<file path="src/rtl/operand_stream_bank.sv">
// Multi-bank operand store: lane-strobed bus writes, host readback, and lockstep wrap-around streaming.
// Optional OPERAND_BANK_CLEAR_EN adds clear_i for a bulk storage wipe while idle.
module operand_stream_bank #(
  parameter int DATA_WIDTH = 32,
  parameter int BUS_WIDTH  = 64,
  parameter int DEPTH      = 4,
  parameter int NUM_BANKS  = 2,
  localparam int LANES  = BUS_WIDTH / DATA_WIDTH,
  localparam int ADDR_W = $clog2(DEPTH),
  localparam int BSEL_W = (NUM_BANKS > 1) ? $clog2(NUM_BANKS) : 1
) (
  input  logic                           clk_i,
  input  logic                           rst_ni,
`ifdef OPERAND_BANK_CLEAR_EN
  input  logic                           clear_i,
`endif
  input  logic                           write_enable_i,
  input  logic [BSEL_W-1:0]              bank_sel_i,
  input  logic [ADDR_W-1:0]              address_i,
  input  logic [BUS_WIDTH-1:0]           data_i,
  input  logic [LANES-1:0]               strobe_i,
  input  logic                           rd_en_i,
  output logic [BUS_WIDTH-1:0]           rd_data_o,
  output logic                           rd_valid_o,
  input  logic                           start_i,
  input  logic [NUM_BANKS*ADDR_W-1:0]    start_addr_i,
  input  logic [ADDR_W:0]                len_i,
  output logic [NUM_BANKS*BUS_WIDTH-1:0] stream_data_o,
  output logic                           stream_valid_o,
  input  logic                           stream_ready_i,
  output logic                           stream_last_o,
  output logic                           busy_o,
  output logic                           done_o,
  output logic                           err_o
);

  typedef enum logic [1:0] {S_IDLE, S_STREAM, S_DONE} state_e;

  state_e              state_q, state_d;
  logic [BUS_WIDTH-1:0] mem_q [NUM_BANKS][DEPTH];
  logic [ADDR_W-1:0]   ptr_q [NUM_BANKS];
  logic [ADDR_W:0]     len_q, cnt_q;
  logic                idle, bank_ok, wr_go, start_go, hs, clr_req, clr_go;

`ifdef OPERAND_BANK_CLEAR_EN
  assign clr_req = clear_i;
`else
  assign clr_req = 1'b0;
`endif

  assign idle     = (state_q == S_IDLE);
  assign bank_ok  = ({1'b0, bank_sel_i} < (BSEL_W+1)'(NUM_BANKS));
  assign wr_go    = idle && write_enable_i && bank_ok;
  assign clr_go   = idle && clr_req;
  assign start_go = idle && start_i;
  assign hs       = stream_valid_o && stream_ready_i;

  assign busy_o         = !idle;
  assign stream_valid_o = (state_q == S_STREAM);
  assign done_o         = (state_q == S_DONE);
  assign stream_last_o  = stream_valid_o && (cnt_q == (len_q - (ADDR_W+1)'(1)));

  always_comb begin
    state_d = state_q;
    case (state_q)
      S_IDLE:   if (start_i) state_d = (len_i == '0) ? S_DONE : S_STREAM;
      S_STREAM: if (hs && stream_last_o) state_d = S_DONE;
      S_DONE:   state_d = S_IDLE;
      default:  state_d = S_IDLE;
    endcase
  end

  always_ff @(posedge clk_i or negedge rst_ni) begin
    if (!rst_ni) state_q <= S_IDLE;
    else         state_q <= state_d;
  end

  // Stream pointers advance together; DEPTH is a power of two so the add wraps by itself.
  always_ff @(posedge clk_i or negedge rst_ni) begin
    if (!rst_ni) begin
      for (int k = 0; k < NUM_BANKS; k++) ptr_q[k] <= '0;
      len_q <= '0;
      cnt_q <= '0;
    end else if (start_go) begin
      for (int k = 0; k < NUM_BANKS; k++) ptr_q[k] <= start_addr_i[k*ADDR_W +: ADDR_W];
      len_q <= len_i;
      cnt_q <= '0;
    end else if (hs) begin
      for (int k = 0; k < NUM_BANKS; k++) ptr_q[k] <= ptr_q[k] + ADDR_W'(1);
      cnt_q <= cnt_q + (ADDR_W+1)'(1);
    end
  end

  always_ff @(posedge clk_i or negedge rst_ni) begin
    if (!rst_ni)                                    err_o <= 1'b0;
    else if (start_go)                              err_o <= 1'b0;
    else if (!idle && (write_enable_i || clr_req))  err_o <= 1'b1;
  end

  // Clear wins over a same-cycle write.
  always_ff @(posedge clk_i or negedge rst_ni) begin
    if (!rst_ni) begin
      for (int b = 0; b < NUM_BANKS; b++)
        for (int d = 0; d < DEPTH; d++) mem_q[b][d] <= '0;
    end else if (clr_go) begin
      for (int b = 0; b < NUM_BANKS; b++)
        for (int d = 0; d < DEPTH; d++) mem_q[b][d] <= '0;
    end else if (wr_go) begin
      for (int l = 0; l < LANES; l++)
        if (strobe_i[l])
          mem_q[bank_sel_i][address_i][l*DATA_WIDTH +: DATA_WIDTH] <= data_i[l*DATA_WIDTH +: DATA_WIDTH];
    end
  end

  always_ff @(posedge clk_i or negedge rst_ni) begin
    if (!rst_ni) begin
      rd_data_o  <= '0;
      rd_valid_o <= 1'b0;
    end else begin
      rd_valid_o <= rd_en_i;
      if (rd_en_i) rd_data_o <= bank_ok ? mem_q[bank_sel_i][address_i] : '0;
    end
  end

  always_comb begin
    stream_data_o = '0;
    for (int k = 0; k < NUM_BANKS; k++)
      stream_data_o[k*BUS_WIDTH +: BUS_WIDTH] = mem_q[k][ptr_q[k]];
  end

endmodule

</file>
<file path="config.mk">
export PLATFORM = ihp-sg13g2
export DESIGN_NAME = operand_stream_bank
export DESIGN_NICKNAME = d
export VERILOG_FILES = /design/src/rtl/operand_stream_bank.sv
export SDC_FILE = /design/constraint.sdc
export NUM_CORES = 1
export LEC_CHECK = 0
export BUFFER_PORTS_ARGS = -buffer_cell sg13g2_buf_1
export CAP_MARGIN = 20
export CORE_UTILIZATION = 45
export DETAILED_ROUTE_END_ITERATION = 10
export GPL_TIMING_DRIVEN = 0
export MAX_ROUTING_LAYER = Metal4
export SLEW_MARGIN = 5
export SYNTH_ARGS = -nofsm -noshare
export SYNTH_HDL_FRONTEND = slang
export SYNTH_SLANG_ARGS = --single-unit
</file>
<file path="constraint.sdc">
create_clock -name clk_i -period 2.6 [get_ports clk_i]
set_input_delay 0.52 -clock clk_i [delete_from_list [all_inputs] [get_ports clk_i]]
set_output_delay 0.52 -clock clk_i [all_outputs]
set_load 0.02 [all_outputs]
</file>
==> Word level (Yosys, flattened, before mapping) <==
Index checks and enable logic that the tools add are counted.
{ "classes": {"addsub": 4, "bitwise": 4, "reduce_logical": 14, "magnitude_cmp": 6, "muxes": 35, "eq_ne": 5} }
{ "ops": {"columns": ["operator", "n"], "rows": [
  ["$mux W512", 3],
  ["$mux W256", 5],
  ["$bwmux W512", 2],
  ["$demux W256 S1", 2],
  ["$mux W64", 7],
  ["$bmux W64 S2", 3],
  ["$demux W64 S2", 2],
  ["$mux W32", 1],
  ["$ge A3 B3 Y1 const B", 3],
  ["$not A2 Y3", 3],
  ["$logic_and A1 B1 Y1", 8],
  ["$mux W4", 2],
  ["$mux W2", 3],
  ["$mux W3", 2],
  ["$add A2 B1 Y2 const B", 2],
  ["$pmux W2 S2", 1],
  ["$reduce_bool A2 Y1", 2],
  ["$add A3 B1 Y3 const B", 1],
  ["$eq A3 B3 Y1", 1],
  ["$logic_not A3 Y1", 1],
  ["$lt A3 B1 Y1 const B", 1],
  ["$sub A3 B1 Y3 const B", 1],
  ["$eq A2 B1 Y1 const B", 1],
  ["$eq A2 B2 Y1 const B", 1],
  ["9 further kinds", 10]
]} }
{ "word_totals": {"elab_cells": 84, "output_inout_bits": 198, "register_bits": 590, "inputBits": 82} }

==> Logic depth before layout (Yosys ltp) <==
{ "logic_depth": {"word_depth": 12, "ltp_mapped": 9, "mapped_depth_nobuf": 4} }

==> Least setup slack after synthesis <==
OpenSTA, ideal clock, no wires.
{ "synth_path": {"path_kind": "register to output", "from": "reg ptr_q[0] (netlist name)", "to": "out stream_data_o[100]", "required_time_ns": 2.080, "arrival_ns": 0.962, "n_path_buf": 3, "stages_incl_launch_ff": 5, "slack_ns": 1.118, "cell_sequence": "dfrbpq_1 buf_1 buf_2 buf_2 mux4_1"} }
{ "synth_between": {"elab_chain_len": 4} }
{ "synth_lines": {"columns": ["element", "line", "rtl"], "rows": [
  ["from (decl)", "41", "logic [ADDR_W-1:0] ptr_q [NUM_BANKS];"],
  ["$not A2 Y3 (not written as such)", "128", "stream_data_o[k*BUS_WIDTH +: BUS_WIDTH] = mem_q[k][ptr_q[k]];"],
  ["$bmux W64 S2", "128", null],
  ["$mux W64 (not written as such) (2 in series)", "128", null],
  ["to (decl)", "28", "output logic [NUM_BANKS*BUS_WIDTH-1:0] stream_data_o,"]
]} }
Every way passes these cells. The select of a mux whose other input is x is not followed.

==> Worst setup path in the final report <==
{ "layout_path": {"from": "in address_i[1]", "to": "reg rd_data_o[29]"} }
{ "layout_between": {"elab_chain_len": 4} }
{ "layout_lines": {"columns": ["element", "line", "rtl"], "rows": [
  ["from (decl)", "19", "input logic [ADDR_W-1:0] address_i,"],
  ["$not A2 Y3 (not written as such)", "121", "if (rd_en_i) rd_data_o <= bank_ok ? mem_q[bank_sel_i][address_i] : '0;"],
  ["$bmux W64 S2", "121", null],
  ["$mux W64 (not written as such) (2 in series)", "121", null],
  ["to (signal assigned)", "121", null],
  ["to (decl)", "23", "output logic [BUS_WIDTH-1:0] rd_data_o,"]
]} }
Every way passes these cells. The select of a mux whose other input is x is not followed.
A chain may end at the register's enable or synchronous reset.

==> impl_metrics.json <==
{
  "outcome": "finished with violations",
  "violations": "max-fanout violations, negative setup slack",
  "yosysTopAreaCellShare": 0.5229,
  "vias_per_cell": 8.309,
  "reg2reg_from": "state_q[1]$_DFFE_PN0P_",
  "drv_fanout": 1,
  "powerDensity_nw_per_um2": 552.1,
  "drtIter0Drc": 2278,
  "crit_fanout": 8,
  "io_pins": 280,
  "hold_ws_ps": 280.7,
  "portBuffers": 210,
  "grt-ovfl-total": 0,
  "p_total_mw": 34.93,
  "cts_made_buffers": 91,
  "post_drt_wl_per_cell_um": 64.63,
  "area_delta_synth_final_pct": 14.46,
  "ys_seq_area_frac": 0.5229,
  "synth_nets": 2311,
  "timing.critical_path.buf_inv": 10,
  "synth_seq_cells": 590,
  "r2r_cells": 9,
  "die_w_um": 385.5,
  "crit_path_start": "address_i[1]",
  "post-cts-setup-buffer-count": 0,
  "drv_cap": 0,
  "setup.worst_path.end_class": "flip-flop",
  "skew_ps": 18.23,
  "rows": 92,
  "grt_use_total": 0.2133,
  "rsz0062_at_grt": "no",
  "setup_ws_ps": -30.60,
  "place.gp.congestion": 0.6660,
  "max_stage_delay_ps": 320,
  "cts_buffer_depth": 3,
  "clk_pin_slew_ps": 30,
  "grt_pass1_vias": 23150,
  "worstHoldPathType": "in2reg",
  "power_leakage_nw": 4133,
  "htreeDepth": 4,
  "fp.dieArea_um2": 148600,
  "clock_sinks": 590,
  "p_switching_mw": 8.738,
  "finalSetupViolations": 2,
  "syn_area_um2": 55280,
  "wirelength_mm": 181.1,
  "layout.nets": 2879,
  "synth-main-ff-cell": "dfrbpq_1",
  "period_share": 1.012,
  "cp.arrival_ps": 2840,
  "cp_top_family": "buffers and inverters",
  "critPathKind": "in2reg",
  "placed_cells": 2704,
  "ir_worst_vdd_mv": 8.624,
  "synth_area_leaders": "dfrbpq_1 (52%), mux2_1 (22%), mux4_1 (9.2%), buf_8 (2.2%), a22oi_1 (2.1%)",
  "worstReg2RegEnd": "mem_q[284]$_DFFE_PN0P_",
  "grt_antenna_before_repair": 0,
  "final_area_um2": 63270,
  "dr.pass1.iters": 5,
  "r2r_setup_slack_ps": 960,
  "worstMarginPinSlew_ps": 656.9,
  "die_h_um": 385.5,
  "cp.required_ps": 2810,
  "drcViolationCount": 0,
  "num_vias": 23280,
  "clock.fmax_mhz": 380.1,
  "yosys_warnings": 1,
  "place_area_um2": 58720,
  "synth.avg_cell_area_um2": 24.80,
  "critPathLaunchType": "input port",
  "pwr-share-clk": 0.238,
  "synth.distinct_cells": 35,
  "cts_tree": "built",
  "swShare": 0.2501,
  "p_comb_frac": 0.264,
  "path_depth": 12,
  "core_area_um2": 121700,
  "drive_above_1_share": 0.1042,
  "slowest_stage": "buf_2",
  "cp-endpoint": "rd_data_o[29]$_DFFE_PN0P_",
  "p_int_mw": 26.19,
  "grt_pass1_wl_mm": 242.5,
  "dp_hpwl_mm": 138.7,
  "seqPwrFrac": 0.498,
  "slew_headroom": 0.7380,
  "grt_start_max_net_pins": 17,
  "insertion_delay_ps": 350,
  "syn_inst": 2229,
  "yosys.area.top_type": "dfrbpq_1",
  "antennaDiodeCount": 0,
  "stdcell_count": 2802,
  "cts_hold_buf": 0,
  "layout_min_cycle_time_ps": 2631,
  "maxSlewViolCount": 0,
  "ant_nets": 0,
  "post_cts_resized": 36,
  "nWellTaps": 0,
  "finalHoldViolCount": 0,
  "start_util": 0.4543,
  "path_cells": "buf_8 -> buf_8 -> buf_8 -> buf_1 -> buf_8 -> buf_2 -> buf_4 -> buf_2 -> buf_2 -> buf_2 -> a21oi_1 -> a22oi_1",
  "clock-root-buffer": "buf_16"
}
## area by class of cell
cell class                 instances  area (um2)
clock inverter                     1       7.258
timing repair buffer             475        3585
clock buffer                      97        4400
inverter                          83       457.2
fill                            6357       58420
buffer                           271        3545
sequential                       590       28900
multi-input combinational       1285       22370
## layout by cell type, fill, tap and decap left out, types with 31 or more instances in the layout
cell / count
buf_1: 561
nor2_1: 31
a22oi_1: 108
buf_16: 107
inv_1: 80
a21oi_1: 47
a21o_1: 45
o21ai_1: 33
buf_4: 51
buf_2: 73
a221oi_1: 78
buf_8: 51
mux4_1: 134
mux2_1: 656
dfrbpq_1: 590
## per-stage QoR
stage | utilization | worst slack (ps) | setup TNS, ps
final | 0.5200 | -30.60 | -31.31
after detailed placement | 0.4826 | -810.5 | -24400
after CTS | 0.5196 | 2.742 | 0
after global routing | 0.5200 | 1.446 | 0
after global placement | 0.4668 | -12010 | -6911010
after floorplan | - | 1118 | 0
## layer usage
layer,global-route usage,wire length (um),vias to the layer above
Metal4,0.005127,10850,0
Metal5,-,0,-
Metal2,0.3538,83300,12020
Metal1,-,-,10050
Metal3,0.2674,86940,1220
## power groups by stage
stage | Clock [mW] | Combinational (mW) | Sequential [mW]
after floorplan | 0 | 6.06 | 17.0
after global placement | 0 | 8.60 | 18.0
after detailed placement | 0 | 9.10 | 17.4
after CTS | 8.25 | 9.14 | 17.3
after global routing | 8.56 | 9.64 | 17.6
final | 8.32 | 9.21 | 17.4
## sequential cells by signal (all words and copies together) (netlist names)
register	flops
rd_valid_o	1
len_q	3
cnt_q	3
rd_data_o	64
mem_q	512
state_q	2
ptr_q	4
err_o	1
## cell families after synthesis
family | count (synthesis) | share of synthesized area
mux | 790 | 0.3077
flops | 590 | 0.5229
buf+inv | 354 | 0.07238
compound gates | 311 | 0.06515
simple gates | 176 | 0.02974
xor+xnor | 8 | 0.002101
## worst min path at each step
stage	from	to	slack, ps	cells after the start
final	rd_en_i	rd_valid_o$_DFF_PN0_	280	1
after global routing	rd_en_i	rd_valid_o$_DFF_PN0_	230	1
after CTS	rd_en_i	rd_valid_o$_DFF_PN0_	250	1
after detailed placement	rd_data_o[63]$_DFFE_PN0P_	rd_data_o[63]$_DFFE_PN0P_	290	2
after global placement	err_o$_DFFE_PN0P_	err_o$_DFFE_PN0P_	270	2
after floorplan	mem_q[436]$_DFFE_PN0P_	mem_q[436]$_DFFE_PN0P_	310	1
## cell usage after synthesis (9+ instances only)
cell type / instances
mux2_1: 656
dfrbpq_1: 590
mux4_1: 134
buf_1: 118
a22oi_1: 108
inv_1: 80
a221oi_1: 78
buf_2: 56
buf_8: 51
a21oi_1: 47
a21o_1: 45
buf_4: 36
o21ai_1: 33
nor2_1: 31
nand3_1: 28
nand2b_1: 21
nor2b_1: 18
nand3b_1: 17
nand2_1: 16
and2_1: 14
buf_16: 10
or2_1: 9
(Power assumes the default switching activity.)
